===== src/rtl/fifo_drain_pkg.sv =====
// Shared constants and helpers for the FIFO read-side drain block.
package fifo_drain_pkg;

  localparam int DEF_WIDTH  = 45;
  localparam int FIFO_DEPTH = 32;
  localparam int DEF_CNTW   = 16;

  typedef logic [1:0] occ_t;

  // A new pop is allowed only if every word already owed to the buffer still fits after this cycle's transfer.
  function automatic logic rd_allowed(occ_t occ, logic inflight, logic xfer);
    logic [2:0] pending;
    pending = {1'b0, occ} + {2'b00, inflight} - {2'b00, xfer};
    return pending < 3'd2;
  endfunction

endpackage


===== src/rtl/fifo_drain_if.sv =====
// FIFO read port plus downstream push/stop port of the drain block.
interface fifo_drain_if
  import fifo_drain_pkg::*;
#(
  parameter int WIDTH = DEF_WIDTH,
  parameter int CNTW  = DEF_CNTW
);
  logic             fifo_empty;
  logic [WIDTH-1:0] fifo_dout;
  logic             fifo_rd;
  logic             pushout;
  logic             stopin;
  logic [WIDTH-1:0] dout;
  logic [CNTW-1:0]  delivered;

  modport master (
    input  fifo_empty, fifo_dout, stopin,
    output fifo_rd, pushout, dout, delivered
  );

  modport slave (
    output fifo_empty, fifo_dout, stopin,
    input  fifo_rd, pushout, dout, delivered
  );
endinterface


===== src/rtl/fifo_drain_skid_buf2.sv =====
// Two-entry register buffer; entry 0 is always the head and shifts forward on pop.
module skid_buf2
  import fifo_drain_pkg::*;
#(
  parameter int WIDTH = DEF_WIDTH
) (
  input  logic             clk,
  input  logic             reset,
  input  logic             push,
  input  logic [WIDTH-1:0] din,
  input  logic             pop,
  output occ_t             occ,
  output logic [WIDTH-1:0] head
);

  logic [WIDTH-1:0] ent0;
  logic [WIDTH-1:0] ent1;

  always_ff @(posedge clk or negedge reset) begin
    if (!reset) begin
      ent0 <= '0;
      ent1 <= '0;
      occ  <= '0;
    end else begin
      case ({push, pop})
        2'b10: begin
          if (occ == 2'd0) ent0 <= din;
          else             ent1 <= din;
          occ <= occ + 2'd1;
        end
        2'b01: begin
          ent0 <= ent1;
          occ  <= occ - 2'd1;
        end
        2'b11: begin
          // pop only happens with occ != 0, so occ is 1 or 2 here
          if (occ == 2'd1) begin
            ent0 <= din;
          end else begin
            ent0 <= ent1;
            ent1 <= din;
          end
        end
        default: ;
      endcase
    end
  end

  assign head = ent0;

endmodule


===== src/rtl/fifo_drain.sv =====
// Pops the FIFO, absorbs its one-cycle read latency in a skid buffer and
// presents words downstream on a registered push/stop port at full rate.
module fifo_drain
  import fifo_drain_pkg::*;
#(
  parameter int WIDTH = DEF_WIDTH,
  parameter int CNTW  = DEF_CNTW
) (
  input  logic          clk,
  input  logic          reset,
  fifo_drain_if.master  bus
);

  occ_t             occ;
  logic             inflight;
  logic             xfer;
  logic             rd_req;
  logic [WIDTH-1:0] head;
  logic [CNTW-1:0]  delivered;

  assign xfer   = (occ != 2'd0) && !bus.stopin;
  assign rd_req = !bus.fifo_empty && rd_allowed(occ, inflight, xfer);

  // Gate with reset so no pop escapes while state is held cleared.
  assign bus.fifo_rd = rd_req && reset;

  always_ff @(posedge clk or negedge reset) begin
    if (!reset) begin
      inflight  <= 1'b0;
      delivered <= '0;
    end else begin
      inflight <= bus.fifo_rd;
      if (xfer) delivered <= delivered + 1'b1;
    end
  end

  skid_buf2 #(.WIDTH(WIDTH)) u_skid (
    .clk   (clk),
    .reset (reset),
    .push  (inflight),
    .din   (bus.fifo_dout),
    .pop   (xfer),
    .occ   (occ),
    .head  (head)
  );

  assign bus.pushout   = (occ != 2'd0);
  assign bus.dout      = head;
  assign bus.delivered = delivered;

endmodule


===== src/flat_wrapper.sv =====
// flat-port wrapper written by rule: the top's interface ports become plain ports
module fifo_drain_flat import fifo_drain_pkg::*;
#(
  parameter int WIDTH = DEF_WIDTH,
  parameter int CNTW  = DEF_CNTW
)
  (clk, reset, bus_fifo_empty, bus_fifo_dout, bus_stopin, bus_fifo_rd, bus_pushout, bus_dout, bus_delivered);
  fifo_drain_if #(.WIDTH(WIDTH), .CNTW(CNTW)) bus_i ();
  input  logic clk;
  input  logic reset;
  input wire logic [$bits(bus_i.fifo_empty)-1:0] bus_fifo_empty;
  input wire logic [$bits(bus_i.fifo_dout)-1:0] bus_fifo_dout;
  input wire logic [$bits(bus_i.stopin)-1:0] bus_stopin;
  output wire logic [$bits(bus_i.fifo_rd)-1:0] bus_fifo_rd;
  output wire logic [$bits(bus_i.pushout)-1:0] bus_pushout;
  output wire logic [$bits(bus_i.dout)-1:0] bus_dout;
  output wire logic [$bits(bus_i.delivered)-1:0] bus_delivered;
  assign bus_i.fifo_empty = bus_fifo_empty;
  assign bus_i.fifo_dout = bus_fifo_dout;
  assign bus_i.stopin = bus_stopin;
  assign bus_fifo_rd = bus_i.fifo_rd;
  assign bus_pushout = bus_i.pushout;
  assign bus_dout = bus_i.dout;
  assign bus_delivered = bus_i.delivered;
  fifo_drain #(.WIDTH(WIDTH), .CNTW(CNTW)) u_core (.clk(clk), .reset(reset), .bus(bus_i));
endmodule

===== config.mk =====
export PLATFORM = asap7
export DESIGN_NAME = fifo_drain_flat
export DESIGN_NICKNAME = d
export VERILOG_FILES = /design/src/rtl/fifo_drain_pkg.sv /design/src/rtl/fifo_drain_if.sv /design/src/rtl/fifo_drain_skid_buf2.sv /design/src/rtl/fifo_drain.sv /design/src/flat_wrapper.sv
export SDC_FILE = /design/constraint.sdc
export NUM_CORES = 1
export LEC_CHECK = 0
export ABC_CLOCK_PERIOD_IN_PS = 200
export BUFFER_PORTS_ARGS = -buffer_cell BUFx2_ASAP7_75t_R
export CAP_MARGIN = 0
export CORE_ASPECT_RATIO = 0.7
export CORE_MARGIN = 0.5
export CORE_UTILIZATION = 50
export CORNER = BC
export CTS_BUF_LIST = BUFx8_ASAP7_75t_R BUFx16f_ASAP7_75t_R
export CTS_CLUSTER_DIAMETER = 40
export CTS_CLUSTER_SIZE = 8
export DETAILED_ROUTE_END_ITERATION = 12
export GPL_TIMING_DRIVEN = 1
export PLACE_DENSITY = 0.72
export SYNTH_ARGS = -nofsm -noshare
export SYNTH_HDL_FRONTEND = slang
export SYNTH_SLANG_ARGS = --single-unit

===== constraint.sdc =====
# times in ps, capacitances in fF
create_clock -name clk -period 200 [get_ports clk]
set_input_delay 20 -clock clk [delete_from_list [all_inputs] [get_ports clk]]
set_output_delay 20 -clock clk [all_outputs]
set_load 0.5 [all_outputs]

==> results.md, run 1 <==
- The first global-routing pass estimated 2780 µm of wire.
- The clock root buffer master is BUFx8.
- In this run the count of I/O pins placed on the die edge is 112.
- The number of buffer cells added on primary ports is 111.
- The cell row count is 40.
- The deepest level of the CTS H-tree is 3.
- The sink count of the clock tree is 109.
- The starting density of the core is 50.8%.
- The number of setup violations in the final report is 0.
- The share of the cycle needed by the critical path after routing is a little over nine tenths.
- In the synthesized netlist the async set-or-reset flop fraction comes to 100%.
- Global routing used 10.8% of the available tracks across all layers.
- From synthesis to final layout, the design area changed by 20.3%.
- Routability-driven placement finished with a final weighted congestion of 0.546.
- The synthesized netlist contains 25 unique library cells.
- The buffer depth of the longest clock path is 2.
- The worst hold margin is between 1 and 1.5 ps.
- Subtracting the final worst setup slack from the clock period gives 195 ps.
- After the first detailed-routing iteration, the DRC count stood at 93.
- The detail route stage leaves a number of antenna-violating nets equal to 0.
- The endpoint required time on the critical path is approximately 230 ps.
- The analysis attributes to cell leakage a power of 48.7 nW.
- In this run the standard cell core region covers 167 µm².
- Sequential elements use 48.6% of the synthesized area.
- The number of gates resized after CTS is 0.
- The number of vias per cell is approximately 6.7.
- The antenna diode instance count is 0.
- The post-route netlist has between 30% and 40% of its cells at a drive strength greater than 1.
- At the later pin of the worst-skew pair, clock insertion delay measures 43 ps.
- The total wirelength of the detailed-routed design is 1710 µm.
- The synthesized cell area is 85.0 µm².
- Of all nets on the critical path, the largest fanout is 6.
- Wire segments on M3 add up to 830 µm in the final route.
- The endpoint identified for the worst register-to-register timing path is u_core.bus.delivered[15].
- The slew at the pin closest to its max-slew limit is 114 ps.
- In the post-route analysis, the smallest setup slack over all paths is 5.14 ps.
- At the placement stage, the worst setup path has a slack of 10.1 ps.
- The worst setup path is captured at a flip-flop.
- The top achievable clock speed is 5130 MHz.
- The total grt overflow is 0.
- The first-pass detailed-route iteration total is 4.
- The design draws 4.25 mW.
- For this run, the number of Yosys warnings is 1.
- Across the routed clock network, the largest skew measured is 3.09 ps.
- A synthesized cell averages 0.135 µm².
- The routed length on M2 is 635 µm.
- Synthesis produced a netlist whose cell count is 630.
- Across the run, the number of max-cap violations was 0.
- After detailed routing, the average wire length per cell comes to roughly 1.8 µm.
- Detailed routing inserted a total of ~6.2k vias.
- The M4 wirelength from detailed routing is 202 µm.
- In this run the cell area measured after placement is 99.3 µm².
- At the worst endpoint, the arrival time is 225 ps.
- The run finished with clean final reports.
- The via count of the first global-routing pass is 5931.
- In the post-synthesis netlist, the biggest area contributors are DFFASRHQNx1 49%, OA21x2 16%, INVx1 5.7%.
- The number of design rule violations left after detail routing is 0.
- The worst register-to-register path has a setup slack of around 5.1 ps.
- The total count of max-transition violations in the final report is 0.
- The worst setup path is launched from a flip-flop.
- For the final routed database, the setup TNS stands at 0 ps.
- TritonCTS built the clock tree.
- The number of cell instances on the worst register-to-register path is 5.
- In this run the vertical extent of the chip is 11.9 µm.
- The horizontal die dimension is 16.6 µm.
- The worst-case IR drop observed on VDD is between 0.01 and 0.015 V.
- The worst hold path belongs to the class in2async.
- In this run the power density over the cells is 41500 nW/µm².
- The count of final hold-check violations is 0.
- Entering global routing, the biggest net connects 86 pins.
- The relative slew slack is 64.5%.
- The CTS clock-pin slew for the worst setup and hold paths is 15 ps.
- The worst setup path is of the reg2reg kind.
- The post-route cell area is ~100 µm².
- Synthesis inferred 109 register bits.
- The largest area contributor in the netlist is DFFASRHQNx1.
- In this run, CTS created clock tree buffers numbering 9.
- The top routing layer in use is M5.
- The area of the die is 197 µm².
- The startpoint identified for the worst register-to-register timing path is u_core.u_skid.occ[1].
- The synthesized design devotes to its leading area cell type 48.6% of total area.
- For this run, the leading register cell type out of synthesis is DFFASRHQNx1.
- In the final design database the tool counted between 800 and 900 nets.
- Detailed placement ended at an HPWL of around 1200 µm.
[flip-flops by register name, summed over array words and instances, names as in the netlist]
| register | cells |
|---|---|
| u_core.u_skid.ent1 | 45 |
| u_core.u_skid.head | 45 |
| u_core.bus.delivered | 16 |
| u_core.u_skid.occ | 2 |
| u_core.inflight | 1 |
[report_power, final]
part	total, mW	switching [mW]	internal (mW)
clock	0.531	0.289	0.242
sequential	1.72	0.294	1.43
combinational	2.00	0.883	1.11
total	4.25	1.47	2.78
[final cells by class]
| cell class | instances | area [µm²] |
|---|---|---|
| Tie cell | 109 | 4.77 |
| Tap cell | 80 | 2.33 |
| Inverter | 111 | 4.86 |
| Multi-Input combinational cell | 362 | 35.2 |
| Sequential cell | 109 | 41.3 |
| Clock inverter | 6 | 0.452 |
| Timing Repair Buffer | 146 | 11.6 |
| Fill cell | 938 | 65.1 |
| Clock buffer | 10 | 1.75 |
[cells in the mapped netlist (2+ instances only)]
cell           n
AO21x1        48
NOR2x1        45
OR3x1         51
XNOR2x2        8
AND2x2         7
OA21x2       134
BUFx2         42
AO22x1         2
BUFx3          3
DFFASRHQNx1  109
XNOR2x1        4
AOI21x1        2
BUFx4f         2
INVx1        111
OR4x1          4
NAND2x1       44
OAI21x1        5
OR5x1          2
[placed cells by master (no fill, tap or decap), types with 4 or more instances in the layout]
cell	n
OAI21x1	5
NOR2x1	45
BUFx6f	8
OR4x1	4
OR3x1	51
BUFx3	24
OA21x2	134
XNOR2x2	8
BUFx2	114
INVx1	111
BUFx8	10
DFFASRHQNx1	109
TIEHIx1	109
AND2x2	7
XNOR2x1	4
NAND2x1	44
AO21x1	48
[timing repair]
item	in CTS	in global routing
pin swaps	0	0
setup buffers	4	2
gates cloned	0	1
endpoints found under the setup margin	1	1
endpoints found under the hold margin	1	0
hold buffers	2	0
[worst max path at each step]
stage / startpoint / slack, ps / end
finish: u_core.u_skid.occ[1] / 5 / u_core.bus.delivered[15]
global route: u_core.u_skid.occ[1] / -0.7 / bus_fifo_rd
CTS: u_core.u_skid.occ[1] / 1 / bus_fifo_rd
detailed placement: u_core.u_skid.occ[1] / 10 / u_core.bus.delivered[5]
global placement: u_core.u_skid.occ[1] / 13 / u_core.bus.delivered[5]
floorplan: u_core.u_skid.occ[0] / 13 / u_core.bus.delivered[10]
[layer usage]
layer	GRT usage [%]	vias up
M1	-	2321
M2	25.6	3402
M3	21.5	447
M4	3.77	74
M5	2.36	0
M6	0	0
M7	0	-
[worst max-delay path, cell delays in order, from the launching register on]
cell and delay, ps:
DFFASRHQNx1 57, BUFx3 21, AO211x2 17, OR4x1 37
OR3x1 27, XNOR2x2 22
[cells by family (layout without fill, tap and decap cells)]
logic type | after synthesis | count (layout) | share of synthesized area (%)
compound gates | 193 | 193 | 22.7
other cells | 1 | 109 | 0.0515
simple gates | 156 | 156 | 16.2
buf+inv | 158 | 273 | 9.90
xor+xnor | 13 | 13 | 2.52
flops | 109 | 109 | 48.6
[per-stage QoR]
stage / instances / utilization [%]
floorplan: 738 / -
global placement: 908 / 59.3
detailed placement: 908 / 59.3
CTS: 930 / 60.9
global route: 933 / 61.1
finish: 933 / 61.1
Power figures use the tool's default switching activity.
==> run 2, diff against run 1 <==
--- a/config.mk
+++ b/config.mk
@@ -17,6 +17,7 @@
 export CTS_CLUSTER_SIZE = 8
 export DETAILED_ROUTE_END_ITERATION = 12
 export GPL_TIMING_DRIVEN = 1
+export HOLD_SLACK_MARGIN = 5.0
 export PLACE_DENSITY = 0.72
 export SYNTH_ARGS = -nofsm -noshare
 export SYNTH_HDL_FRONTEND = slang
==> run 2 against run 1 <==
Net effect: critical path depth shrank 1; routed wire length increased by 1.2%; sequential share of layout area down 1.3 points; clock skew decreased by 0.14 ps; via count rose by 3.1%; first-iteration DRC count up 1.1%; fmax is 0.20% lower; non-clock buffer count grew 47; worst hold slack better by 8.8 ps; clock-buffer cell count unchanged; critical path type is now reg2out; highest routed layer unchanged.
==> results.md, run 2 (synthesized netlist as in run 1, its figures left out) <==
- Result of the run: finished clean (unchanged).
- The deepest level of the CTS H-tree is 3 (unchanged).
- The number of maximum-capacitance constraint violations is 0 (unchanged).
- The CTS clock-pin slew for the worst setup and hold paths came to 19 ps (was 15 ps).
- The buffer depth of the longest clock path is 2 (unchanged).
- The clock root buffer master is BUFx8 (unchanged).
- The number of design rule violations left after detail routing is 0 (unchanged).
- The share of post-route cells with drive strength above 1 is 40.2% (was 36.9%).
- The via count was 6438 (was 6244).
- The total global routing track utilization came to 11.0% (was 10.8%).
- The number of nets with antenna violations after detailed routing is 0 (unchanged).
- The worst flop-to-flop path endpoint was u_core.bus.delivered[15] (unchanged).
- The total grt overflow is 0 (unchanged).
- The CTS buffer count is 9 (unchanged).
- The worst supply voltage drop on vdd came to 0.0120 V (was 0.0129 V).
- The post-route minimum period is 195 ps (about the same).
- The first-pass detailed-route iteration total is 3 (was 4).
- The launching point of the worst reg2reg path is u_core.u_skid.occ[1] (unchanged).
- The total of fill cells in the finished design is 930 (was 938).
- The post-detailed-placement cell area came to 99.3 µm² (unchanged).
- The detailed placer's ending HPWL is 1160 µm (unchanged).
- The antenna diode instance count is 0 (unchanged).
- The placeable core area is 167 µm² (unchanged).
- The global-route wire length before repair is 2830 µm (was 2780 µm).
- The startpoint class of the critical path is a flip-flop (unchanged).
- The number of vias per cell is 6.57 (was 6.69).
- The endpoint required time on the critical path was 180 ps (was 230 ps).
- The post-route cell area is 106 µm² (was 102 µm²).
- The most common library cell in the layout ignoring fill and taps is BUFx2 (was OA21x2).
- The M4 wirelength from detailed routing is 210 µm (was 202 µm).
- The type of the setup path with the least slack is reg2out (was reg2reg).
- The final worst clock skew is 2.95 ps (was 3.09 ps).
- The starting density of the core came to 50.8% (unchanged).
- The floorplan die height is 11.9 µm (unchanged).
- The post-layout utilization of the core was 63.1% (was 61.1%).
- The leakage power is 50.7 nW (was 48.7 nW).
- The number of cell instances on the worst register-to-register path is 5 (unchanged).
- The critical path data arrival time is 175 ps (was 225 ps).
- The area of the die is 197 µm² (unchanged).
- Highest-count cells in the layout ignoring fill and taps: 161 x BUFx2, 134 x OA21x2, 111 x INVx1 (was 134 x OA21x2, 114 x BUFx2, 111 x INVx1).
- The category of the worst setup path capture point is an output pin (was flip-flop).
- The share of the cycle needed by the critical path after routing is 97.6% (was 97.4%).
- The total wirelength of the detailed-routed design is 1730 µm (was 1710 µm).
- The DRC violation total after the first TritonRoute iteration is 94 (was 93).
- The top achievable clock speed was 5120 MHz (was 5130 MHz).
- The count of final hold-check violations is 0 (unchanged).
- The delay of the slowest cell on the worst path is 57 ps (about the same).
- The routed wire length on M3 is 840 µm (was 830 µm).
- The boundary pin count is 112 (unchanged).
- The cell row count is 40 (unchanged).
- The relative slew slack is 65.7% (was 64.5%).
- The largest net degree at the start of global routing is 86 (unchanged).
- The power density of the placed cells was 40400 nW/µm² (was 41500 nW/µm²).
- The slew at the pin closest to its max-slew limit was 110 ps (was 114 ps).
- The cell at the slowest stage of the critical path is DFFASRHQNx1 (unchanged).
- The routed length on M2 is 641 µm (was 635 µm).
- The final routed wire length divided by cell count is 1.76 µm (was 1.83 µm).
- The number of buffer cells added on primary ports is 111 (unchanged).
- The last weighted congestion value of the routability-driven placer is 0.546 (unchanged).
- The clock latency at the later pin of the worst-skew pair is 42 ps (was 43 ps).
- The worst-path maximum fanout is 6 (unchanged).
- The number of gates resized after CTS is 0 (unchanged).
- The total count of max-transition violations in the final report is 0 (unchanged).
- The worst hold margin is 10.2 ps (was 1.43 ps).
- The clock tree from TritonCTS is done (unchanged).
- Worst-path cell chain: OA21x2 -> AO21x1 -> AND3x1 -> BUFx2 (was BUFx3 -> AO211x2 -> OR4x1 -> OR3x1 -> XNOR2x2).
- The horizontal die dimension is 16.6 µm (unchanged).
- The total number of nets in the final design is 944 (was 897).
- The synthesis-to-finish area growth was 24.4% (was 20.3%).
- The via count of the first global-routing pass is 6116 (was 5931).
- The final setup TNS is 0 ps (unchanged).
- The path class of the lowest-slack min-delay path was in2async (unchanged).
- The sink count of the clock tree is 109 (unchanged).
- The slack of the worst reg-to-reg path is 5 ps (about the same).
- The number of setup violations in the final report is 0 (unchanged).
run 2: cell count changes in the layout (fill, tap and decap cells not counted), sizes merged:
cell / delta
BUF: +47
run 2: metrics by stage:
| stage | power, mW | setup WS [ps] | std cells |
|---|---|---|---|
| final | 4.27 | 4.76 | 980 |
| after global routing | 4.42 | -0.376 | 980 |
| after CTS | 4.27 | 1.01 | 977 |
| after detailed placement | 3.71 | 10.1 | 908 |
| after global placement | 3.68 | 12.7 | 908 |
| after floorplan | 3.25 | 12.7 | 738 |
run 2: routing by layer:
layer  GRT usage, %  share of wire [%]  up-vias
M1                -                  -     2414
M2             26.1                 37     3501
M3             22.0                 49      452
M4             3.67                 12       71
M5             2.28                2.0        0
M6                0                  0        0
M7                0                  0        -
run 2: final cells by class:
type                    instances  area (µm²)  share of cell area (%)
well taps                      80        2.33                    2.21
clock inverters                 6       0.452                   0.428
tie cells                     109        4.77                    4.51
multi-input cells             362        35.2                    33.3
clock buffers                  10        1.75                    1.66
repair buffers                193        15.0                    14.2
inverters                     111        4.86                    4.59
flip-flops and latches        109        41.3                    39.1
run 2: how the worst max path moves through the flow:
stage,slack (ps),depth (start not counted),start,endpoint
floorplan,13,6,u_core.u_skid.occ[0],u_core.bus.delivered[10]
finish,5,4,u_core.u_skid.occ[1],bus_fifo_rd
detailed placement,10,5,u_core.u_skid.occ[1],u_core.bus.delivered[5]
global route,-0.4,4,u_core.u_skid.occ[1],bus_fifo_rd
global placement,13,5,u_core.u_skid.occ[1],u_core.bus.delivered[5]
CTS,1,4,u_core.u_skid.occ[1],bus_fifo_rd
run 2: report_power, final:
group	switching [mW]	internal, mW
clock network	0.289	0.242
logic	0.890	1.13
registers	0.295	1.43
run 2: worst max-delay path, delay by kind of cell, from the launching register on:
| family | cells | cell delay, ps |
|---|---|---|
| AO/OA/AOI/OAI | 2 | 38 |
| buffers and inverters | 1 | 15 |
| flip-flops | 1 | 57 |
| AND/OR/NAND/NOR | 1 | 22 |
run 2: repair_timing:
item / CTS / global route
endpoints found under the hold margin: 70 / 0
setup buffers: 4 / 2
endpoints found under the setup margin: 1 / 1
cloned: 0 / 1
hold buffers: 49 / 0
==> run 3, diff against run 2 <==
--- a/config.mk
+++ b/config.mk
@@ -10,15 +10,14 @@
 export CAP_MARGIN = 0
 export CORE_ASPECT_RATIO = 0.7
 export CORE_MARGIN = 0.5
-export CORE_UTILIZATION = 50
+export CORE_UTILIZATION = 57
 export CORNER = BC
 export CTS_BUF_LIST = BUFx8_ASAP7_75t_R BUFx16f_ASAP7_75t_R
-export CTS_CLUSTER_DIAMETER = 40
 export CTS_CLUSTER_SIZE = 8
 export DETAILED_ROUTE_END_ITERATION = 12
 export GPL_TIMING_DRIVEN = 1
 export HOLD_SLACK_MARGIN = 5.0
-export PLACE_DENSITY = 0.72
+export PLACE_DENSITY = 0.81
 export SYNTH_ARGS = -nofsm -noshare
 export SYNTH_HDL_FRONTEND = slang
 export SYNTH_SLANG_ARGS = --single-unit
==> run 3 against run 2 <==
Net effect: register-to-register slack lost 3 ps; via count shrank 0.78%; setup slack lost 3.3 ps; routed wire length shrank 1.6%; clock power shrank 4.3%; sequential share of layout area grew 0.097 points; sequential power is essentially flat; largest power group unchanged.
==> results.md, run 3 (synthesized netlist as in run 1, its figures left out) <==
- The M3 track demand over resource is 25.2% (was 22.0%).
- The critical path data arrival time is 228 ps (was 175 ps).
- The most common library cell in the layout ignoring fill and taps is BUFx2 (unchanged).
- The endpoint required time on the critical path is 229 ps (was 180 ps).
- The DRC violation total after the first TritonRoute iteration is 164 (was 94).
- The last weighted congestion value of the routability-driven placer is 0.559 (was 0.546).
- The multi-input gate area in the final layout is 35.2 µm² (unchanged).
- The number of cell instances on the worst register-to-register path is 7 (was 5).
- The area of the die is 175 µm² (was 197 µm²).
- The number of buffer cells added on primary ports is 111 (unchanged).
- The startpoint class of the critical path is a flip-flop (unchanged).
- The clock latency at the later pin of the worst-skew pair is 43 ps (was 42 ps).
- The final setup TNS is 0 ps (unchanged).
- The total power was 4.26 mW (was 4.27 mW).
- The type of the setup path with the least slack is reg2reg (was reg2out).
- Result of the run: finished clean (unchanged).
- The path class of the lowest-slack min-delay path is in2async (unchanged).
- The most used routing layer is M2 (unchanged).
- The total grt overflow was 0 (unchanged).
- The M4 track demand over resource was 3.54% (was 3.67%).
- The synthesis-to-finish area growth is 24.1% (was 24.4%).
- The total number of nets in the final design is 944 (unchanged).
- The cell row count is 37 (was 40).
- The placeable core area is 145 µm² (was 167 µm²).
- The floorplan die height is 11.2 µm (was 11.9 µm).
- The starting density of the core is 58.6% (was 50.8%).
- The global-route wire length before repair is 2840 µm (was 2830 µm).
- The number of setup violations in the final report is 0 (unchanged).
- The via count of the first global-routing pass is 6063 (was 6116).
- The worst flop-to-flop path endpoint is u_core.u_skid.head[22] (was u_core.bus.delivered[15]).
- The final worst clock skew is 2.63 ps (was 2.95 ps).
- The global-route M2 utilization is 29.7% (was 26.1%).
- The boundary pin count is 112 (unchanged).
- The clock root buffer master is BUFx8 (unchanged).
- The top achievable clock speed is 5040 MHz (was 5120 MHz).
- The worst supply voltage drop on vdd is 0.0117 V (was 0.0120 V).
- The post-route minimum period is 199 ps (was 195 ps).
- The count of final hold-check violations is 0 (unchanged).
- The worst-path maximum fanout is 30 (was 6).
- The via count is 6388 (was 6438).
- The slack of the worst reg-to-reg path is 1 ps (was 5 ps).
- The power density of the placed cells was 40400 nW/µm² (about the same).
- Highest-count cells in the layout ignoring fill and taps: 159 x BUFx2, 134 x OA21x2, 112 x INVx1 (was 161 x BUFx2, 134 x OA21x2, 111 x INVx1).
- The detailed placer's ending HPWL is 1150 µm (was 1160 µm).
- The largest net degree at the start of global routing is 61 (was 86).
- The number of design rule violations left after detail routing is 0 (unchanged).
- The share of post-route cells with drive strength above 1 is 40.1% (was 40.2%).
- The horizontal die dimension is 15.6 µm (was 16.6 µm).
- The total count of max-transition violations in the final report is 0 (unchanged).
- The leakage power was 50.7 nW (about the same).
- The final routed wire length divided by cell count is 1.74 µm (was 1.76 µm).
- The total global routing track utilization came to 12.5% (was 11.0%).
- The CTS buffer count was 9 (unchanged).
- The number of nets with antenna violations after detailed routing is 0 (unchanged).
- The relative slew slack is 63.4% (was 65.7%).
- The sink count of the clock tree was 109 (unchanged).
- The number of vias per cell is 6.56 (was 6.57).
- The first-pass detailed-route iteration total came to 4 (was 3).
- The total of fill cells in the finished design came to 795 (was 930).
- The storage element area is 41.3 µm² (unchanged).
- The clock tree from TritonCTS is done (unchanged).
- The deepest level of the CTS H-tree is 3 (unchanged).
- The buffer depth of the longest clock path came to 2 (unchanged).
- The share of the cycle needed by the critical path after routing was 99.3% (was 97.6%).
- The launching point of the worst reg2reg path is u_core.u_skid.occ[0] (was u_core.u_skid.occ[1]).
- The antenna diode instance count is 0 (unchanged).
- Setup repair after global routing could not meet its margin everywhere.
- The CTS clock-pin slew for the worst setup and hold paths is 15 ps (was 19 ps).
- The slew at the pin closest to its max-slew limit is 117 ps (was 110 ps).
- The number of maximum-capacitance constraint violations came to 0 (unchanged).
- The category of the worst setup path capture point is a flip-flop (was output pin).
- The total wirelength of the detailed-routed design was 1700 µm (was 1730 µm).
## run 3: where the power goes
| group | total (mW) | internal, mW | switching (mW) | leakage (nW) |
|---|---|---|---|---|
| clock network | 0.508 | 0.221 | 0.287 | 1.71 |
| registers | 1.72 | 1.43 | 0.293 | 13.2 |
| logic | 2.04 | 1.14 | 0.897 | 35.7 |
| total | 4.26 | 2.79 | 1.48 | 50.7 |
## run 3: layer usage
| layer | part of all wire, % | wire (µm) | up-vias |
|---|---|---|---|
| M6 | 0 | 0 | 0 |
| M7 | 0 | 0 | - |
| M2 | 35 | 592 | 3429 |
| M5 | 2.8 | 47 | 0 |
| M1 | - | - | 2412 |
| M4 | 12 | 211 | 75 |
| M3 | 50 | 848 | 472 |
## run 3: worst max path at each step
stage,start,to
5_1_grt,u_core.u_skid.occ[0],u_core.u_skid.head[22]
6_report,u_core.u_skid.occ[0],u_core.u_skid.head[22]
3_5_place_dp,u_core.u_skid.occ[1],u_core.bus.delivered[15]
3_3_place_gp,u_core.u_skid.occ[1],u_core.bus.delivered[15]
2_1_floorplan,u_core.u_skid.occ[0],u_core.bus.delivered[10]
4_1_cts,u_core.u_skid.occ[0],bus_fifo_rd
## run 3: what timing repair did
action | in CTS | in global routing
endpoints found under the hold margin | 78 | 0
setup endpoints to repair | 1 | 9
hold buffers | 48 | 0
gates cloned | 0 | 0
setup buffers | 2 | 3
pin swaps | 1 | 2
gates resized for setup | 0 | 1
## run 3: layout make-up
cell class / count / share of cell area, %
Tap cell: 74 / 2.05
Tie cell: 109 / 4.52
Inverter: 111 / 4.61
Clock inverter: 7 / 0.484
Timing Repair Buffer: 193 / 14.3
Multi-Input combinational cell: 362 / 33.4
Sequential cell: 109 / 39.2
Clock buffer: 9 / 1.49
## run 3: per-stage QoR
step	cells	hold WS (ps)	util [%]	setup slack, ps	cell area [µm²]
3_3_place_gp	905	40.2	68.5	15.6	99.3
3_5_place_dp	905	40.9	68.5	12.3	99.3
6_report	974	10.7	72.7	1.43	105
2_1_floorplan	738	3.10	-	12.7	89.7
4_1_cts	971	12.2	72.4	0.935	105
5_1_grt	974	9.98	72.7	-0.861	105
## run 3: worst max-delay path, cell delays in order, from the launching register on
cell and delay, ps:
DFFASRHQNx1 44, BUFx3 18, BUFx3 16, NAND2x1 12, OA21x2 29, BUFx10 27, AO21x1 16, OA21x2 15
